## src/rtl/i2c_pkg.sv

```systemverilog
`default_nettype none
// ============================================================================
// Module      : i2c_pkg
// Description : Shared definitions for the I2C bit engine.
//               - slot-select encodings driven by the master control FSM
//               - engine state enumeration
//               - default SCL quarter-period divider
// Revision    : 1.0 - initial release
// ============================================================================
package i2c_pkg;

    // Slot select encodings on 'sel'
    localparam logic [1:0] SEL_START = 2'b00;
    localparam logic [1:0] SEL_ADDR  = 2'b01;
    localparam logic [1:0] SEL_DATA  = 2'b10;
    localparam logic [1:0] SEL_IDLE  = 2'b11;

    // Default number of system clocks per SCL quarter period
    localparam int QDIV_DEFAULT = 4;

    // Bit-engine states
    typedef enum logic [2:0] {
        ST_IDLE  = 3'd0,
        ST_START = 3'd1,
        ST_SHIFT = 3'd2,
        ST_ACK   = 3'd3,
        ST_STOP  = 3'd4
    } state_t;

endpackage
`default_nettype wire

```

## src/rtl/i2c_bit_engine_if.sv

```systemverilog
`default_nettype none
// ============================================================================
// Module      : i2c_bit_engine_if
// Description : Bundle between the master control FSM, the bit engine and the
//               open-drain pad logic.
//   Control (master -> engine): en, sel[1:0], newcount, addr[6:0], rw,
//                               data[7:0], stop
//   Pad     (pad -> engine)   : iSDA
//   Status  (engine -> others): scl, oSDA, sda_oe, bit8, ack, ack_valid, busy
// Modports    : master (control FSM), slave (bit engine), pad (pad logic)
// Revision    : 1.0 - initial release
// ============================================================================
interface i2c_bit_engine_if;
    logic       en;
    logic [1:0] sel;
    logic       newcount;
    logic [6:0] addr;
    logic       rw;
    logic [7:0] data;
    logic       stop;
    logic       iSDA;
    logic       scl;
    logic       oSDA;
    logic       sda_oe;
    logic       bit8;
    logic       ack;
    logic       ack_valid;
    logic       busy;

    modport master (
        output en, sel, newcount, addr, rw, data, stop,
        input  scl, oSDA, sda_oe, bit8, ack, ack_valid, busy
    );

    modport slave (
        input  en, sel, newcount, addr, rw, data, stop, iSDA,
        output scl, oSDA, sda_oe, bit8, ack, ack_valid, busy
    );

    modport pad (
        output iSDA,
        input  scl, oSDA, sda_oe
    );
endinterface
`default_nettype wire

```

## src/rtl/i2c_qtick_gen.sv

```systemverilog
`default_nettype none
// ============================================================================
// Module      : i2c_qtick_gen
// Description : SCL quarter-period divider and phase counter.
//   clk, rst  : system clock, asynchronous active-high reset
//   i_run     : count while high; both counters are held at 0 while low
//   o_qtick   : one-clock pulse on the last clock of each quarter
//   o_ph[1:0] : current quarter (0,1 = SCL low, 2,3 = SCL high)
// Revision    : 1.0 - initial release
// ============================================================================
module i2c_qtick_gen #(
    parameter int QDIV = 4
) (
    input  logic       clk,
    input  logic       rst,
    input  logic       i_run,
    output logic       o_qtick,
    output logic [1:0] o_ph
);

    localparam int           c_QW    = $clog2(QDIV);
    localparam logic [c_QW-1:0] c_QLAST = c_QW'(QDIV - 1);

    logic [c_QW-1:0] r_qcnt;
    logic [1:0]      r_ph;

    assign o_qtick = i_run && (r_qcnt == c_QLAST);
    assign o_ph    = r_ph;

    // Idle clears both counters so every slot starts at quarter 0, clock 0.
    always_ff @(posedge clk or posedge rst) begin
        if (rst) begin
            r_qcnt <= '0;
            r_ph   <= 2'd0;
        end else if (!i_run) begin
            r_qcnt <= '0;
            r_ph   <= 2'd0;
        end else if (o_qtick) begin
            r_qcnt <= '0;
            r_ph   <= r_ph + 2'd1;
        end else begin
            r_qcnt <= r_qcnt + c_QW'(1);
        end
    end

endmodule
`default_nettype wire

```

## src/rtl/i2c_bit_engine.sv

```systemverilog
`default_nettype none
// ============================================================================
// Module      : i2c_bit_engine
// Description : Bit-level I2C serializer. Generates SCL, drives/releases SDA
//               for START, address/data bytes, ACK and STOP slots and samples
//               the slave ACK.
//   clk, rst  : system clock, asynchronous active-high reset
//   bus       : i2c_bit_engine_if.slave (control in, SCL/SDA/status out)
//   QDIV      : system clocks per SCL quarter period (>= 2)
// Revision    : 1.0 - initial release
// ============================================================================
module i2c_bit_engine
    import i2c_pkg::*;
#(
    parameter int QDIV = QDIV_DEFAULT
) (
    input  logic            clk,
    input  logic            rst,
    i2c_bit_engine_if.slave bus
);

    state_t     r_state;
    logic       r_scl;
    logic       r_sda;
    logic       r_oe;
    logic       r_bit8;
    logic       r_ack;
    logic       r_ack_valid;
    logic [6:0] r_shreg;    // bits still to send after the one on r_sda
    logic [2:0] r_bitcnt;

    logic       w_run;
    logic       w_qtick;
    logic [1:0] w_ph;
    logic [7:0] w_load;

    assign w_run  = (r_state != ST_IDLE);
    assign w_load = (bus.sel == SEL_ADDR) ? {bus.addr, bus.rw} : bus.data;

    i2c_qtick_gen #(
        .QDIV (QDIV)
    ) u_qtick (
        .clk     (clk),
        .rst     (rst),
        .i_run   (w_run),
        .o_qtick (w_qtick),
        .o_ph    (w_ph)
    );

    always_ff @(posedge clk or posedge rst) begin
        if (rst) begin
            r_state     <= ST_IDLE;
            r_scl       <= 1'b1;
            r_sda       <= 1'b1;
            r_oe        <= 1'b0;
            r_bit8      <= 1'b0;
            r_ack       <= 1'b0;
            r_ack_valid <= 1'b0;
            r_shreg     <= 7'd0;
            r_bitcnt    <= 3'd0;
        end else begin
            r_bit8      <= 1'b0;
            r_ack_valid <= 1'b0;
            if (!bus.en) begin
                // Disabled: park the bus released, whatever was in flight.
                r_state <= ST_IDLE;
                r_scl   <= 1'b1;
                r_sda   <= 1'b1;
                r_oe    <= 1'b0;
            end else begin
                case (r_state)
                    ST_IDLE: begin
                        // stop outranks any same-cycle newcount
                        if (bus.stop) begin
                            r_state <= ST_STOP;
                            r_scl   <= 1'b0;
                            r_sda   <= 1'b0;
                            r_oe    <= 1'b1;
                        end else if (bus.sel == SEL_START) begin
                            r_state <= ST_START;
                            r_scl   <= 1'b1;
                            r_sda   <= 1'b1;
                            r_oe    <= 1'b1;
                        end else if (bus.newcount &&
                                     (bus.sel == SEL_ADDR || bus.sel == SEL_DATA)) begin
                            r_state  <= ST_SHIFT;
                            r_shreg  <= w_load[6:0];
                            r_bitcnt <= 3'd0;
                            r_scl    <= 1'b0;
                            r_sda    <= w_load[7];
                            r_oe     <= 1'b1;
                        end
                    end

                    ST_START: begin
                        if (w_qtick) begin
                            if (w_ph == 2'd1) r_sda <= 1'b0;
                            // Leave with SCL high and SDA held low.
                            if (w_ph == 2'd3) r_state <= ST_IDLE;
                        end
                    end

                    ST_SHIFT: begin
                        if (w_qtick) begin
                            if (w_ph == 2'd1) r_scl <= 1'b1;
                            if (w_ph == 2'd3) begin
                                r_scl <= 1'b0;
                                if (r_bitcnt == 3'd7) begin
                                    r_bit8  <= 1'b1;
                                    r_state <= ST_ACK;
                                    r_sda   <= 1'b1;
                                    r_oe    <= 1'b0;
                                end else begin
                                    r_sda    <= r_shreg[6];
                                    r_shreg  <= {r_shreg[5:0], 1'b0};
                                    r_bitcnt <= r_bitcnt + 3'd1;
                                end
                            end
                        end
                    end

                    ST_ACK: begin
                        if (w_qtick) begin
                            if (w_ph == 2'd1) r_scl <= 1'b1;
                            if (w_ph == 2'd2) begin
                                r_ack       <= ~bus.iSDA;
                                r_ack_valid <= 1'b1;
                            end
                            if (w_ph == 2'd3) begin
                                r_scl   <= 1'b0;
                                r_state <= ST_IDLE;
                            end
                        end
                    end

                    ST_STOP: begin
                        if (w_qtick) begin
                            if (w_ph == 2'd0) r_scl <= 1'b1;
                            if (w_ph == 2'd1) r_sda <= 1'b1;
                            if (w_ph == 2'd3) begin
                                r_oe    <= 1'b0;
                                r_state <= ST_IDLE;
                            end
                        end
                    end

                    default: r_state <= ST_IDLE;
                endcase
            end
        end
    end

    assign bus.scl       = r_scl;
    assign bus.oSDA      = r_sda;
    assign bus.sda_oe    = r_oe;
    assign bus.bit8      = r_bit8;
    assign bus.ack       = r_ack;
    assign bus.ack_valid = r_ack_valid;
    assign bus.busy      = (r_state != ST_IDLE);

endmodule
`default_nettype wire

```

## src/flat_wrapper.sv

```systemverilog
// flat-port wrapper written by rule: the top's interface ports become plain ports
module i2c_bit_engine_flat import i2c_pkg::*;
#(
    parameter int QDIV = QDIV_DEFAULT
)
  (clk, rst, bus_en, bus_sel, bus_newcount, bus_addr, bus_rw, bus_data, bus_stop, bus_iSDA, bus_scl, bus_oSDA, bus_sda_oe, bus_bit8, bus_ack, bus_ack_valid, bus_busy);
  i2c_bit_engine_if bus_i ();
  input  logic clk;
  input  logic rst;
  input wire logic [$bits(bus_i.en)-1:0] bus_en;
  input wire logic [$bits(bus_i.sel)-1:0] bus_sel;
  input wire logic [$bits(bus_i.newcount)-1:0] bus_newcount;
  input wire logic [$bits(bus_i.addr)-1:0] bus_addr;
  input wire logic [$bits(bus_i.rw)-1:0] bus_rw;
  input wire logic [$bits(bus_i.data)-1:0] bus_data;
  input wire logic [$bits(bus_i.stop)-1:0] bus_stop;
  input wire logic [$bits(bus_i.iSDA)-1:0] bus_iSDA;
  output wire logic [$bits(bus_i.scl)-1:0] bus_scl;
  output wire logic [$bits(bus_i.oSDA)-1:0] bus_oSDA;
  output wire logic [$bits(bus_i.sda_oe)-1:0] bus_sda_oe;
  output wire logic [$bits(bus_i.bit8)-1:0] bus_bit8;
  output wire logic [$bits(bus_i.ack)-1:0] bus_ack;
  output wire logic [$bits(bus_i.ack_valid)-1:0] bus_ack_valid;
  output wire logic [$bits(bus_i.busy)-1:0] bus_busy;
  assign bus_i.en = bus_en;
  assign bus_i.sel = bus_sel;
  assign bus_i.newcount = bus_newcount;
  assign bus_i.addr = bus_addr;
  assign bus_i.rw = bus_rw;
  assign bus_i.data = bus_data;
  assign bus_i.stop = bus_stop;
  assign bus_i.iSDA = bus_iSDA;
  assign bus_scl = bus_i.scl;
  assign bus_oSDA = bus_i.oSDA;
  assign bus_sda_oe = bus_i.sda_oe;
  assign bus_bit8 = bus_i.bit8;
  assign bus_ack = bus_i.ack;
  assign bus_ack_valid = bus_i.ack_valid;
  assign bus_busy = bus_i.busy;
  i2c_bit_engine #(.QDIV(QDIV)) u_core (.clk(clk), .rst(rst), .bus(bus_i));
endmodule
```

## config.mk

```make
export PLATFORM = ihp-sg13g2
export DESIGN_NAME = i2c_bit_engine_flat
export DESIGN_NICKNAME = d
export VERILOG_FILES = /design/src/rtl/i2c_pkg.sv /design/src/rtl/i2c_bit_engine_if.sv /design/src/rtl/i2c_qtick_gen.sv /design/src/rtl/i2c_bit_engine.sv /design/src/flat_wrapper.sv
export SDC_FILE = /design/constraint.sdc
export NUM_CORES = 1
export LEC_CHECK = 0
export ABC_CLOCK_PERIOD_IN_PS = 1700
export BUFFER_PORTS_ARGS = -buffer_cell sg13g2_buf_2
export CORE_ASPECT_RATIO = 0.7
export CORE_MARGIN = 24
export CORE_UTILIZATION = 40
export CTS_BUF_LIST = sg13g2_buf_4
export DETAILED_ROUTE_END_ITERATION = 6
export PLACE_DENSITY = 0.6
export SLEW_MARGIN = 20
export SYNTH_ARGS = -nofsm -noshare
export SYNTH_HDL_FRONTEND = slang
export SYNTH_SLANG_ARGS = --single-unit
```

## constraint.sdc

```tcl
create_clock -name clk -period 1.7 [get_ports clk]
set_input_delay 0.085 -clock clk [delete_from_list [all_inputs] [get_ports clk]]
set_output_delay 0.085 -clock clk [all_outputs]
set_load 0.03 [all_outputs]
```

## ihp-sg13g2_excerpts/config.mk

```make
# Some lines of ihp-sg13g2/config.mk
# The design's config.mk overrides what is set with ?=.
export DONT_USE_CELLS += \
sg13g2_lgcp_1 \
sg13g2_sighold \
sg13g2_slgcp_1 \
sg13g2_dfrbp_2
export MIN_ROUTING_LAYER    ?= Metal2
export MAX_ROUTING_LAYER    ?= Metal5
```

## ihp-sg13g2_excerpts/tech.lef

```lef
# Some lines of ihp-sg13g2/lef/sg13g2_tech.lef
LAYER Metal2
  TYPE ROUTING ;
  DIRECTION VERTICAL ;
  PITCH 0.48 ;
  WIDTH 0.20 ;
END Metal2
LAYER Metal3
  TYPE ROUTING ;
  DIRECTION HORIZONTAL ;
  PITCH 0.42 ;
  WIDTH 0.20 ;
END Metal3
LAYER Metal4
  TYPE ROUTING ;
  DIRECTION VERTICAL ;
  PITCH 0.48 ;
  WIDTH 0.20 ;
END Metal4
LAYER Metal5
  TYPE ROUTING ;
  DIRECTION HORIZONTAL ;
  PITCH 0.42 ;
  WIDTH 0.20 ;
END Metal5
# Some lines of ihp-sg13g2/lef/sg13g2_stdcell.lef
SITE CoreSite
  CLASS CORE ;
  SIZE 0.48 BY 3.78 ;
END CoreSite
```

## ihp-sg13g2_excerpts/setRC.tcl

```tcl
# Some lines of ihp-sg13g2/setRC.tcl
# kohm/um and pF/um, for estimates until the routed wires are extracted.
set_layer_rc -layer Metal2 -resistance 2.53519E-03 -capacitance 1.69121E-04
set_layer_rc -layer Metal3 -resistance 1.54329E-03 -capacitance 1.82832E-04
set_layer_rc -layer Metal4 -resistance 6.31424E-04 -capacitance 1.66454E-04
set_layer_rc -layer Metal5 -resistance 6.84051E-04 -capacitance 8.57431E-05
set_wire_rc -signal -resistance 2.07259E-03 -capacitance 1.73072E-04
set_wire_rc -clock -resistance 2.48603E-03 -capacitance 1.44812E-04
```

## ihp-sg13g2_excerpts/cells.lib

```liberty
/* An excerpt, not the whole library; the values are those that the flow read. Cells: for some kinds
   of gate, the type with the most instances after synthesis of run 1. Some cells of the worst setup
   path after synthesis of run 1 are included. Some of that path's arcs have their delay table, with
   only the index points near the path's slews and loads. Everything else is left out. */
/* ihp-sg13g2/lib/sg13g2_stdcell_typ_1p20V_25C.lib */
library (sg13g2_stdcell_typ_1p20V_25C) {
  delay_model : table_lookup;
  capacitive_load_unit (1,pf);
  leakage_power_unit : "1pW";
  time_unit : "1ns";
  voltage_unit : "1V";
  nom_temperature : 25;
  nom_voltage : 1.2;
  operating_conditions (sg13g2_stdcell_typ_1p20V_25C) {
    process : 1;
    temperature : 25;
    voltage : 1.2;
  }
  lu_table_template (TIMING_DELAY_7x7ds1) {
    variable_1 : input_net_transition;
    variable_2 : total_output_net_capacitance;
  }
  cell (sg13g2_a21oi_1) {
    area : 9.072;
    cell_leakage_power : 114.477;
    pin (Y) {
      direction : "output";
      function : "!((A1*A2)+B1)";
      max_capacitance : 0.3;
    }
    pin (A1) {
      direction : "input";
      capacitance : 0.00301392;
    }
    pin (A2) {
      direction : "input";
      capacitance : 0.00304949;
    }
    pin (B1) {
      direction : "input";
      capacitance : 0.00287829;
    }
  }
  cell (sg13g2_and4_1) {
    area : 14.5152;
    pin (X) {
      direction : "output";
      function : "(A*B*C*D)";
      max_capacitance : 0.3;
      timing () {
        related_pin : "D";
        timing_sense : positive_unate;
        timing_type : combinational;
        cell_rise (TIMING_DELAY_7x7ds1) {
          index_1 ("0.0966, 0.174");
          index_2 ("0.001, 0.0234, 0.039");
          values ( \
            "0.167619, 0.250848, 0.296248", \
            "0.188147, 0.272422, 0.317811" \
          );
        }
      }
    }
    pin (A) {
      direction : "input";
      capacitance : 0.00236977;
    }
    pin (B) {
      direction : "input";
      capacitance : 0.00249579;
    }
    pin (C) {
      direction : "input";
      capacitance : 0.00249119;
    }
    pin (D) {
      direction : "input";
      capacitance : 0.00249915;
    }
  }
  cell (sg13g2_dfrbpq_1) {
    area : 48.9888;
    cell_leakage_power : 510.516;
    pin (Q) {
      direction : "output";
      function : "IQ";
      max_capacitance : 0.3;
      timing () {
        related_pin : "CLK";
        timing_sense : non_unate;
        timing_type : rising_edge;
        cell_rise (TIMING_DELAY_7x7ds1) {
          index_1 ("0.0186, 0.0966");
          index_2 ("0.001, 0.0234, 0.039");
          values ( \
            "0.156312, 0.221556, 0.264872", \
            "0.193883, 0.259702, 0.303134" \
          );
        }
      }
    }
    pin (CLK) {
      direction : "input";
      capacitance : 0.00276968;
    }
    pin (D) {
      direction : "input";
      capacitance : 0.00141962;
    }
    pin (RESET_B) {
      direction : "input";
      capacitance : 0.00508666;
    }
    ff (IQ,IQN) {
      clear : "RESET_B'";
      clocked_on : "CLK";
      next_state : "D";
    }
  }
  cell (sg13g2_inv_1) {
    area : 5.4432;
    cell_leakage_power : 63.0032;
    pin (Y) {
      direction : "output";
      function : "!(A)";
      max_capacitance : 0.3;
    }
    pin (A) {
      direction : "input";
      capacitance : 0.00286745;
    }
  }
  cell (sg13g2_nand2_1) {
    area : 7.2576;
    pin (Y) {
      direction : "output";
      function : "!(A*B)";
      max_capacitance : 0.3;
      timing () {
        related_pin : "A";
        timing_sense : negative_unate;
        timing_type : combinational;
        cell_fall (TIMING_DELAY_7x7ds1) {
          index_1 ("0.0186, 0.0966, 0.174");
          index_2 ("0.001, 0.0234");
          values ( \
            "0.0301493, 0.124142", \
            "0.0529312, 0.165599", \
            "0.0657727, 0.201198" \
          );
        }
      }
    }
    pin (A) {
      direction : "input";
      capacitance : 0.00288593;
    }
    pin (B) {
      direction : "input";
      capacitance : 0.00297812;
    }
  }
  cell (sg13g2_nor2_2) {
    area : 10.8864;
    pin (Y) {
      direction : "output";
      function : "!(A+B)";
      max_capacitance : 0.3;
      timing () {
        related_pin : "A";
        timing_sense : negative_unate;
        timing_type : combinational;
        cell_fall (TIMING_DELAY_7x7ds1) {
          index_1 ("0.0186, 0.0966");
          index_2 ("0.0234, 0.039");
          values ( \
            "0.0508169, 0.0683908", \
            "0.091966, 0.11369" \
          );
        }
      }
    }
    pin (A) {
      direction : "input";
      capacitance : 0.00580332;
    }
    pin (B) {
      direction : "input";
      capacitance : 0.00560432;
    }
  }
  cell (sg13g2_o21ai_1) {
    area : 9.072;
    cell_leakage_power : 126.64;
    pin (Y) {
      direction : "output";
      function : "!((A1+A2)*B1)";
      max_capacitance : 0.3;
    }
    pin (A1) {
      direction : "input";
      capacitance : 0.00337155;
    }
    pin (A2) {
      direction : "input";
      capacitance : 0.0033406;
    }
    pin (B1) {
      direction : "input";
      capacitance : 0.00320963;
    }
  }
}
```

[Use of the excerpt's cells after synthesis of run 1]
Cells by type
  dfrbpq_1: count 23, area 1126.7 µm²
  o21ai_1: count 19, area 172.4 µm²
  a21oi_1: count 14, area 127.0 µm²
  inv_1: count 13, area 70.8 µm²
  nand2_1: count 11, area 79.8 µm²
  and4_1: count 2, area 29.0 µm²
  nor2_2: count 2, area 21.8 µm²
  other types (24): count 92, area 1037.8 µm²
  total: count 176, area 2665.3 µm²

[Slew, load and delay along the worst setup path after synthesis of run 1]
Ideal clock, no wire load.
Start of the path
  kind: register to register
  clock arrival at the launching flip-flop: 0.0000 ns
Arcs
  dfrbpq_1: timing arc CLK->Q, transitions rise->rise, input slew 0.0000 ns, fanout 8, load capacitance 0.0263 pF, cell delay 0.2206 ns, arrival at the output 0.2206 ns
  nand2_1: timing arc A->Y, transitions rise->fall, input slew 0.1149 ns, fanout 2, load capacitance 0.0061 pF, cell delay 0.0827 ns, arrival at the output 0.3033 ns
  nor2_1: timing arc A->Y, transitions fall->rise, input slew 0.0629 ns, fanout 5, load capacitance 0.0152 pF, cell delay 0.1411 ns, arrival at the output 0.4444 ns
  and4_1: timing arc D->X, transitions rise->rise, input slew 0.1464 ns, fanout 1, load capacitance 0.0058 pF, cell delay 0.1986 ns, arrival at the output 0.6430 ns
  nor2_2: timing arc A->Y, transitions rise->fall, input slew 0.0502 ns, fanout 8, load capacitance 0.0378 pF, cell delay 0.0852 ns, arrival at the output 0.7282 ns
  mux2_1: timing arc S->X, transitions fall->rise, input slew 0.0813 ns, fanout 1, load capacitance 0.0014 pF, cell delay 0.1436 ns, arrival at the output 0.8718 ns
At the end point
  arrival time: 0.8718 ns
  data required time: 1.5822 ns
  setup slack: 0.7104 ns

==> summary by stage, run 1 <==
Cells and area
In the final design database the tool counted 243 nets. The area of the multi-input gates is 1380 um^2. Of the cells placed in the final design, the portion with a size suffix greater than 1 is 19.7%. The layout has 385 filler cells. The number of cells in the finished layout apart from fillers is 218. The number of antenna diodes in the final layout is 0.

The area used by sequential logic in the layout is 1130 um^2. The growth of design area from synthesis to finish is 13.2%. The final instance area is 3020 um^2.

Floorplan
The placement row count is 17. The floorplan step defined a die boundary enclosing 16,900 um^2. In this run the vertical extent of the chip is 116 um. 31 I/O pins were placed. For this configuration, the core starts out at a cell density of 42.6%. The die width is 146 um.

For this floorplan the total number of well-tap instances is 0. The area of the core region is 6260 um^2.

Logic synthesis
The count of unique library cells instantiated by Yosys is 31. In the synthesized netlist the dominant register cell turns out to be dfrbpq_1. The number of nets produced by synthesis is 200. Sequential elements use 42.3% of the synthesized area. The number of cells produced by synthesis is 176. The Yosys warning count is 1. The post-synth design cell area is 2670 um^2. The mean area per synthesized cell is 15.1 um^2. The flop and latch count out of synthesis is 23.

STA
The max-fanout violation count is 0. The upper clock frequency limit is 727 MHz. The worst slew slack as a fraction of its limit is 88.8%. The number of hold violations in the final report was 0.

Setup repair after global routing left no endpoint under its margin. The share of the cycle needed by the critical path after routing is 80.9%. Summed over all failing endpoints, the final setup total negative slack is 0 ps. The final setup violation count is 0. The final number of max-transition violations was 0. For the pin with the worst max-slew slack, the measured transition is 281 ps. Clock skew on the completed layout was measured at 4.82 ps.

The clock period minus final worst setup slack is 1380 ps.

CTS
The TritonCTS clock tree is built. The clock-pin slew on the worst setup and hold paths is 50 ps. The count of H-tree levels built during CTS is 2. Buffers added to address setup during post-CTS repair amount to 0.

The maximum buffer depth of the clock tree is 2. The clock sink count is 23. The number of buffers created by CTS is 5. The cell chosen for the clock root is buf_4. The post-cts repair resize count is 0.

The clock latency reported for the late side of the worst-skew pair is 190 ps. In this run, post-CTS hold repair placed 0 buffers.

Power
The share of total power consumed by net switching is 23.8%. For this design the total switching power over the nets is 0.371 mW. In this run the power density over the cells is 515 nW/um^2.

The reported leakage power is 216 nW. Of the total power, registers draw 63.0%. Per report_power, the combinational group accounts for 21.9% of the total. The clock network accounts for 15.1% of the total power. The internal cell power is 1.18 mW. The maximum VDD drop is 5.37 mV.

GRT
Global routing used 4.72% of the available tracks across all layers. The global-route congestion overflow total is 0. Entering global routing, the biggest net connects 9 pins.

The via count of the first global-routing pass came to 1,408. The number of antenna violations at the first check in global routing is 0. The first global-routing pass estimated 9090 um of wire.

Routing
The first-pass iteration count of the detailed router is 4. The number of DRC violations after detailed routing is 0. The detailed router finished its first iteration with 96 violations. The total wirelength of the detailed-routed design is 5650 um. The number of vias after detailed routing is 1,390. The count of antenna-violating nets left after detailed routing is 0. The average vias per placed instance is 6.38.

The routed length per instance is 25.9 um.

Setup path
The worst register-to-register path has a depth of 6. STA classifies the critical path endpoint as a flip-flop. The worst setup path is launched from a flip-flop. For the worst setup path, the data required time is 1770 ps. In this run the critical register-to-register path is captured at u_core.bus.sda_oe. Across all register-to-register paths, the minimum setup slack is 320 ps.

Along the worst path, the maximum fanout reaches 8. The worst setup path is of the flip-flop to flip-flop kind. For the worst setup path, the data arrival time is 1440 ps. The worst register-to-register path begins at u_core.r_state[0].

Hold path
The number of instances on the worst hold path is 2. The destination of the worst hold path is u_core.bus.ack. The hold path startpoint is bus_iSDA. The worst hold path belongs to the class primary input to flip-flop.

Flow run
Max-cap violations in this run came to 0.

Placement
After detailed placement, the design holds a cell count of 212. Summing all placed instances gives a cell area of 2940 um^2. Once detailed placement completed, the half-perimeter wirelength came to 4570 um. The number of I/O port buffers is 30.

The congestion estimate from routability-driven global placement came to 0.478.

Outcome
The flow ran to the end, and the final reports show no timing, DRC or antenna violations.
[logic make-up after synthesis]
group | share of synthesized area, %
simple gates | 27.1
compound gates | 16.3
flops | 42.3
buf+inv | 5.85
mux | 6.81
xor+xnor | 1.63
[cell type report]
cell class                      instances  area share, %
Timing Repair Buffer                   42           11.9
Clock buffer                            5           2.41
Inverter                               13           2.35
Multi-Input combinational cell        134           45.8
Sequential cell                        23           37.3
Clock inverter                          1          0.180
[registers in the layout (all words and copies together) (netlist names)]
register,flops
u_core.bus.ack,1
u_core.u_qtick.r_qcnt,2
u_core.r_bitcnt,3
u_core.bus.scl,1
u_core.bus.bit8,1
u_core.bus.ack_valid,1
u_core.r_shreg,7
u_core.r_state,3
u_core.bus.sda_oe,1
u_core.bus.oSDA,1
u_core.u_qtick.o_ph,2
[synth_stat cells, types with 6 or more instances]
cell	instances	area share (%)
a221oi_1	6	3.3
nand2_1	11	3.0
nand2b_1	8	2.7
nor2_1	12	3.3
dfrbpq_1	23	42
nand3_1	6	2.0
and2_1	9	3.1
nor2b_1	7	2.4
a21oi_1	14	4.8
mux2_1	10	6.8
inv_1	13	2.7
o21ai_1	19	6.5
[critical path: stages (launching register included)]
cell and delay (ps):
dfrbpq_1 260, buf_1 210, or2_1 200, nor3_1 80, a221oi_1 230, mux2_1 220, o21ai_1 40
[per-layer routing]
layer | up-vias | GRT usage [%] | routed length [um]
Metal3 | 44 | 7.18 | 2360
Metal1 | 714 | - | -
Metal4 | 0 | 0.0532 | 174
Metal2 | 632 | 12.2 | 3120
Metal5 | - | 0 | 0
[worst max path at each step]
stage	startpoint	end	slack, ps	cells past startpoint
2_1_floorplan	u_core.u_qtick.o_ph[0]	u_core.r_shreg[0]	710	5
3_3_place_gp	u_core.r_state[0]	u_core.bus.oSDA	400	6
6_report	u_core.r_state[0]	u_core.bus.sda_oe	320	6
3_5_place_dp	u_core.r_state[0]	u_core.bus.sda_oe	380	6
5_1_grt	u_core.r_state[0]	u_core.bus.sda_oe	230	6
4_1_cts	u_core.r_state[0]	u_core.bus.sda_oe	360	6
[power by group through the flow]
stage / Clock, mW / Sequential [mW] / Combinational [mW]
after floorplan: 0 / 0.976 / 0.250
after global placement: 0 / 0.987 / 0.332
after detailed placement: 0 / 0.990 / 0.339
after CTS: 0.242 / 0.980 / 0.342
after global routing: 0.266 / 0.992 / 0.379
final: 0.236 / 0.979 / 0.340
[cells in the final DEF (no fill, tap or decap), types with 9 or more instances in the layout]
| master | netlist | routed |
|---|---|---|
| nand2_1 | 11 | 11 |
| buf_2 | 1 | 30 |
| mux2_1 | 10 | 10 |
| dfrbpq_1 | 23 | 23 |
| buf_1 | 2 | 12 |
| a21oi_1 | 14 | 14 |
| and2_1 | 9 | 9 |
| inv_1 | 13 | 14 |
| o21ai_1 | 19 | 19 |
| nor2_1 | 12 | 12 |
[stage by stage]
| step | hold WS [ps] | power, mW | setup WS [ps] | util, % |
|---|---|---|---|---|
| finish | 22.5 | 1.55 | 325 | 48.2 |
| floorplan | 157 | 1.23 | 710 | - |
| global route | 18.2 | 1.64 | 228 | 48.2 |
| detailed placement | 222 | 1.33 | 382 | 46.9 |
| global placement | 218 | 1.32 | 402 | 46.9 |
| CTS | 15.4 | 1.56 | 355 | 48.2 |
Note: power is estimated with default switching activity, not from simulation.
==> run 2, diff against run 1 <==
--- a/config.mk
+++ b/config.mk
@@ -5,7 +5,7 @@
 export SDC_FILE = /design/constraint.sdc
 export NUM_CORES = 1
 export LEC_CHECK = 0
-export ABC_CLOCK_PERIOD_IN_PS = 1700
+export ABC_CLOCK_PERIOD_IN_PS = 1350
 export BUFFER_PORTS_ARGS = -buffer_cell sg13g2_buf_2
 export CORE_ASPECT_RATIO = 0.7
 export CORE_MARGIN = 24
==> constraint.sdc (replaced) <==
create_clock -name clk -period 1.35 [get_ports clk]
set_input_delay 0.0675 -clock clk [delete_from_list [all_inputs] [get_ports clk]]
set_output_delay 0.0675 -clock clk [all_outputs]
set_load 0.03 [all_outputs]
==> summary by stage, run 2 (synthesis gave the netlist of run 1 again) <==
Hold path
The number of instances on the worst hold path came to 2 (unchanged). The destination of the worst hold path is u_core.bus.ack. The hold path startpoint is bus_iSDA. The min-delay analysis places its worst path in the category primary input to flip-flop.

Setup path
The worst register-to-register path ends at u_core.r_bitcnt[1]. The largest fanout of any net on the critical path came to 7 (-1). The type of destination of the critical path is a flip-flop. The depth of the worst register-to-register path is 7 (+1).

The start-to-end type of the worst setup path is flip-flop to flip-flop. The reg-to-reg setup timing slack is 140 ps (-190 ps). The type of element launching the critical path is a flip-flop.

The worst endpoint data arrival time is 1270 ps (-170 ps). The data required time of the critical path is 1410 ps (-360 ps). The startpoint of the worst-slack reg-to-reg timing path is u_core.r_state[1].

CTS
The clock-pin slew on the worst setup and hold paths was 50 ps (about the same). The count of H-tree levels built during CTS is 2 (unchanged). The number of buffers inserted by hold repair at cts is 0 (unchanged).

The maximum buffer depth of the clock tree came to 2 (unchanged). CTS placed an instance of buf_4 at the clock tree root. The clock latency reported for the late side of the worst-skew pair is 190 ps (about the same). The number of buffers created by CTS is 5 (unchanged). The clock sink count was 23 (unchanged). The TritonCTS clock tree is built.

Routing
The average vias per placed instance is 6.32 (-0.95%). The number of vias after detailed routing is 1,402 (+0.86%). The number of DRC violations after detailed routing is 0 (unchanged). The routed length per instance is 26.0 um (+0.33%). The total wirelength of the detailed-routed design was 5780 um (+2.2%).

The first-pass iteration count of the detailed router is 4 (unchanged). The count of antenna-violating nets left after detailed routing is 0 (unchanged). The detailed router's first-iteration violation count is 50 (-48%).

GRT
The global-route congestion overflow total was 0 (unchanged). The largest net degree at the start of global routing is 9 (unchanged). The via count of the first global-routing pass came to 1,450 (+3.0%). The global-route usage over all layers came to 4.67% (-0.046 points).

The wire length of the first global-routing pass was 9110 um (+0.16%). The number of antenna violations at the first check in global routing is 0 (unchanged).

Cells and area
Leaving out fill and tap cells, the most frequent cells in the layout are 31 x buf_2, 23 x dfrbpq_1, 19 x o21ai_1. The flip-flop count of the largest register, all copies and words added came to 7 (unchanged). The utilization of the core after routing was 48.8% (+0.61 points).

The largest registers in the layout are u_core.r_shreg x7, u_core.r_bitcnt x3, u_core.r_state x3. The number of fill cells in the layout is 385 (unchanged). The final net count came to 247 (+1.6%). The diode insertion count for antenna repair is 0 (unchanged). The area of the multi-input gates came to 1380 um^2 (unchanged). The area used by sequential logic in the layout was 1130 um^2 (unchanged).

The fraction of layout instances using a drive strength above 1 is 20.3% (+0.55 points). Compared with the post-synthesis result, the final layout area differs by 14.6%. Counting flops per register, the top entry is u_core.r_shreg. The library cell used most frequently in the layout, excluding fill and tap cells, is buf_2.

The final instance area is 3060 um^2 (+1.3%).

Placement
The placer congestion estimate is 0.477 (-0.29%). The post-placement cell area was 2960 um^2 (+0.74%). The number of I/O port buffers was 30 (unchanged). The total half-perimeter wirelength after legalization and detailed placement is 4710 um (+3.1%).

STA
The upper clock frequency limit is 826 MHz (+14%). The max-fanout violation count was 0 (unchanged). The final setup violation count came to 0 (unchanged).

The number of hold violations in the final report is 0 (unchanged). The post-route clock skew is 3.48 ps (-1.33 ps). The transition at the pin with the smallest max-transition slack is 252 ps (-29.0 ps). The final number of max-transition violations is 0 (unchanged). The clock period minus final worst setup slack is 1210 ps (-165 ps). Setup repair after global routing left no endpoint under its margin. The share of the cycle needed by the critical path after routing is 89.7% (+8.8 points). The worst slew slack as a fraction of its limit came to 90.0% (+1.2 points). The total negative slack for setup checks came to 0 ps (unchanged).

Power
The share of total power consumed by net switching was 23.2% (-0.62 points). The internal cell power is 1.49 mW (+26%). The maximum VDD drop is 3.78 mV (-30%). The share of power burned in combinational logic is 21.8% (about the same). The sequential cell fraction of total power is 63.4% (+0.4 points). The reported leakage power is 212 nW (-2.1%).

The total power divided by cell area is 636 nW/um^2 (+24%). The switching power summed over all nets was 0.452 mW (+22%). The portion of total power attributed to the clock network is 14.8% (-0.3 points).

Floorplan
The starting density of the core came to 42.6% (unchanged). The die extent in y is 116 um (unchanged). The area of the die is 16,900 um^2 (unchanged). The count of inserted tapcells was 0 (unchanged).

The I/O pin count was 31 (unchanged). The placement row count came to 17 (unchanged). The area of the core region is 6260 um^2 (unchanged). The die width is 146 um (unchanged).

Outcome
The flow ran to the end, and the final reports show no timing, DRC or antenna violations.

Flow run
The number of violations of the max-capacitance limit was 0 (unchanged).
-- run 2: changes by cell type in the layout (fill, tap and decap cells not counted) --
cell | before | now
buf_1 | 12 | 14
buf_2 | 30 | 31
buf_4 | 5 | 6
-- run 2: worst max-delay path by stage --
stage                            from                 end  slack, ps
6_report            u_core.r_state[1]  u_core.r_bitcnt[1]        140
5_1_grt             u_core.r_state[1]  u_core.r_bitcnt[1]         20
4_1_cts             u_core.r_state[1]  u_core.r_bitcnt[1]        120
3_5_place_dp        u_core.r_state[1]  u_core.r_bitcnt[1]        170
3_3_place_gp   u_core.u_qtick.o_ph[0]   u_core.bus.sda_oe        180
2_1_floorplan  u_core.u_qtick.o_ph[0]   u_core.r_shreg[0]        360
-- run 2: repair_timing --
action | in CTS | in global routing
setup buffers | 0 | 1
resized for setup | 0 | 1
setup endpoints to repair | 0 | 1
-- run 2: through the flow --
step	hold slack, ps	power (mW)	worst slack, ps	cells
detailed placement	206	1.67	167	215
global placement	201	1.66	183	215
finish	7.96	1.94	140	222
floorplan	140	1.54	360	176
CTS	2.38	1.96	123	221
global route	7.82	2.04	19.6	222
-- run 2: layout make-up --
type                    instances  share of cell area [%]
multi-input cells             134                    45.2
flip-flops and latches         23                    36.9
repair buffers                 46                    13.0
clock buffers                   5                    2.38
inverters                      13                    2.32
clock inverters                 1                   0.178
-- run 2: worst max-delay path, stage by stage (launching register included) --
cell and delay [ps]:
dfrbpq_1 260, buf_2 150, nor3_2 60, buf_1 140, nor2_1 140, nand3_1 120, o21ai_1 110, a22oi_1 90
-- run 2: power groups by stage --
stage,clock network [mW],logic [mW],registers (mW)
after floorplan,0,0.314,1.23
after global placement,0,0.420,1.24
after detailed placement,0,0.426,1.24
after CTS,0.295,0.428,1.23
after global routing,0.322,0.472,1.25
final,0.287,0.424,1.23
-- run 2: per-layer routing --
layer   wire, um  vias to the layer above  track usage, %
Metal1         -                      722               -
Metal2      3090                      660            11.4
Metal3      2580                       20            7.71
Metal4       102                        0               0
Metal5         0                        -               0
==> run 3, diff against run 2 <==
--- a/config.mk
+++ b/config.mk
@@ -7,12 +7,14 @@
 export LEC_CHECK = 0
 export ABC_CLOCK_PERIOD_IN_PS = 1350
 export BUFFER_PORTS_ARGS = -buffer_cell sg13g2_buf_2
+export CELL_PAD_IN_SITES_DETAIL_PLACEMENT = 1
+export CELL_PAD_IN_SITES_GLOBAL_PLACEMENT = 2
 export CORE_ASPECT_RATIO = 0.7
 export CORE_MARGIN = 24
-export CORE_UTILIZATION = 40
+export CORE_UTILIZATION = 37
 export CTS_BUF_LIST = sg13g2_buf_4
 export DETAILED_ROUTE_END_ITERATION = 6
-export PLACE_DENSITY = 0.6
+export PLACE_DENSITY = 0.83
 export SLEW_MARGIN = 20
 export SYNTH_ARGS = -nofsm -noshare
 export SYNTH_HDL_FRONTEND = slang
==> summary by stage, run 3 (synthesis gave the netlist of run 1 again) <==
Routing
The total wirelength of the detailed-routed design is 6210 um (+7.6%). The detailed router's first-iteration violation count is 69 (+38%). The number of DRC violations after detailed routing is 0 (unchanged).

The first-pass iteration count of the detailed router was 4 (unchanged). The average vias per placed instance is 6.31 (about the same). The post-route Metal2 wirelength is 3640 um (+18%). The Metal4 layer wire length in the routed design came to 124 um (+22%). The count of antenna-violating nets left after detailed routing was 0 (unchanged). The length of routed Metal3 wiring was 2450 um (-5.0%). The routed length per instance is 28.0 um (+7.6%).

The number of vias after detailed routing is 1,401 (-0.071%).

Cells and area
Leaving out fill and tap cells, the most frequent cell in the layout is buf_2. The flip-flop count of the largest register, all copies and words added is 7 (unchanged). The register bank with the most flops is u_core.r_shreg. The library cells used most frequently in the layout, excluding fill and tap cells, are 31 x buf_2, 23 x dfrbpq_1, 19 x o21ai_1.

The diode insertion count for antenna repair was 0 (unchanged). The fraction of layout instances using a drive strength above 1 came to 19.8% (-0.45 points). The growth of design area from synthesis to finish is 14.4%.

The final net count was 247 (unchanged). The number of fill cells in the layout is 514 (+34%). The number of cells in the finished layout apart from fillers is 222 (unchanged). The utilization of the core after routing is 44.2% (-4.6 points). The largest registers in the layout are u_core.r_shreg x7, u_core.r_bitcnt x3, u_core.r_state x3.

CTS
The tree is rooted in a buf_4. The clock latency reported for the late side of the worst-skew pair is 200 ps (about the same). The maximum buffer depth of the clock tree is 2 (unchanged). The number of buffers created by CTS was 5 (unchanged). The count of H-tree levels built during CTS is 2 (unchanged).

TritonCTS built the clock tree. The number of buffers inserted by hold repair at cts is 0 (unchanged). The post-cts repair resize count was 0 (unchanged). The clock-pin slew on the worst setup and hold paths is 50 ps (about the same).

The clock sink count came to 23 (unchanged). The post-CTS setup buffer count is 0 (unchanged).

Flow run
The number of violations of the max-capacitance limit is 0 (unchanged).

Power
The overall power consumption came to 1.97 mW (+1.1%). The reported leakage power came to 229 nW (+8.1%). The total power divided by cell area came to 645 nW/um^2 (+1.3%). The share of power burned in combinational logic is 22.4% (+0.6 points).

The portion of total power attributed to the clock network is 14.9% (about the same). The maximum VDD drop is 4.77 mV (+26%). The share of total power consumed by net switching is 23.9% (+0.71 points).

The switching power summed over all nets is 0.470 mW (+4.1%). The internal cell power is 1.49 mW (+0.13%). The sequential cell fraction of total power is 62.6% (-0.8 points).

Setup path
The worst register-to-register path begins at u_core.r_state[1]. The type of destination of the critical path is a flip-flop. The highest cell delay on the worst timing path came to 250 ps (about the same). The reg-to-reg setup timing slack is 100 ps (-40 ps). The total number of cells along the worst setup path is 6 (-1). The start-to-end type of the worst setup path is flip-flop to flip-flop. The critical path ends at u_core.r_bitcnt[2].

The worst endpoint data arrival time is 1310 ps (+40 ps). The largest fanout of any net on the critical path was 7 (unchanged). The slowest cell on the critical path is dfrbpq_1. Walking the worst path, the cells encountered are buf_1, nor3_2, a221oi_1, buf_2, nand4_1, a21oi_1.

The data required time of the critical path is 1420 ps (about the same). The startpoint of the most critical setup path is u_core.r_state[1]. The type of element launching the critical path is a flip-flop. The worst reg2reg path endpoint is u_core.r_bitcnt[2]. The buffer and inverter count on the worst path is 2 (unchanged).

The depth of the worst register-to-register path is 6 (-1). Grouping stages by cell kind, the critical path spends the most delay in buffers and inverters.

STA
The post-route clock skew was 4.65 ps (+1.17 ps). The number of hold violations in the final report came to 0 (unchanged). The share of the cycle needed by the critical path after routing is 92.3% (+2.7 points). The final number of max-transition violations is 0 (unchanged). The max-fanout violation count came to 0 (unchanged).

The clock period minus final worst setup slack is 1250 ps (+35.9 ps). The transition at the pin with the smallest max-transition slack is 253 ps (+1.00 ps). The worst slew slack as a fraction of its limit is 89.9% (about the same).

The upper clock frequency limit is 802 MHz (-2.9%). The hold slack is 7.97 ps (+0.0118 ps). The final setup violation count is 0 (unchanged).

Floorplan
The area of the core region is 6890 um^2 (+10%). The die extent in y is 119 um (+2.3%). The area of the die is 17,800 um^2 (+5.1%). The count of inserted tapcells is 0 (unchanged). The starting density of the core is 38.7% (-3.9 points). The die width is 149 um (+2.7%).

The I/O pin count came to 31 (unchanged). The placement row count was 18 (+1).

Placement
The number of placed instances with taps included came to 214 (-0.47%). The total half-perimeter wirelength after legalization and detailed placement is 5040 um (+6.9%). The placer congestion estimate was 0.449 (-6.0%). The number of I/O port buffers came to 30 (unchanged).

Outcome
The run finished with clean final reports.

GRT
The wire length of the first global-routing pass was 9550 um (+4.9%). The via count of the first global-routing pass is 1,433 (-1.2%). The global-route usage over all layers is 4.83% (+0.15 points). The largest net degree at the start of global routing was 9 (unchanged). The global-route congestion overflow total came to 0 (unchanged). The number of antenna violations at the first check in global routing came to 0 (unchanged).

Hold path
The worst hold path belongs to the class primary input to flip-flop.
run 3: changes by cell type in the layout (fill, tap and decap cells not counted):
cell   before  now
buf_4       6    5
buf_1      14   15
run 3: power groups by stage:
| stage | Clock [mW] | Combinational, mW | Sequential, mW |
|---|---|---|---|
| 2_1_floorplan | 0 | 0.314 | 1.23 |
| 3_5_place_dp | 0 | 0.437 | 1.25 |
| 6_report | 0.293 | 0.441 | 1.23 |
| 4_1_cts | 0.299 | 0.441 | 1.23 |
| 5_1_grt | 0.322 | 0.489 | 1.25 |
| 3_3_place_gp | 0 | 0.425 | 1.24 |
run 3: metrics by stage:
step | cell area, um^2 | setup TNS, ps | setup WS [ps]
after floorplan | 2670 | 0 | 360
after global placement | 2950 | 0 | 166
after detailed placement | 2950 | 0 | 82.4
after CTS | 3030 | 0 | 65.0
after global routing | 3050 | -0.356 | -0.356
final | 3050 | 0 | 104
run 3: area by class of cell:
type	instances	area (um^2)	share of cell area, %
multi-input combinational	134	1380	45.4
sequential	23	1130	37.0
timing repair buffer	46	390	12.8
clock buffer	5	72.6	2.38
inverter	13	70.8	2.32
clock inverter	1	5.44	0.179
run 3: worst min path at each step:
stage / from / end / slack, ps / cells past startpoint
5_1_grt: bus_iSDA / u_core.bus.ack / 3 / 2
3_5_place_dp: bus_iSDA / u_core.bus.ack / 210 / 2
3_3_place_gp: bus_iSDA / u_core.bus.ack / 200 / 2
6_report: bus_iSDA / u_core.bus.ack / 8 / 2
2_1_floorplan: bus_iSDA / u_core.bus.ack / 140 / 1
4_1_cts: bus_iSDA / u_core.bus.ack / 9 / 2
run 3: routing by layer:
layer   vias up  part of all wire [%]  global-route usage (%)
Metal1      728                     -                       -
Metal2      646                    59                    13.0
Metal3       27                    39                    6.99
Metal4        0                   2.0                       0
Metal5        -                     0                       0
run 3: worst reg2reg max path: cells and delay by family (launching register included):
family,cells,stage delay (ps)
AOI/OAI and AO/OA,2,280
DFF,1,250
and+or+nand+nor,2,240
buffers and inverters,2,350
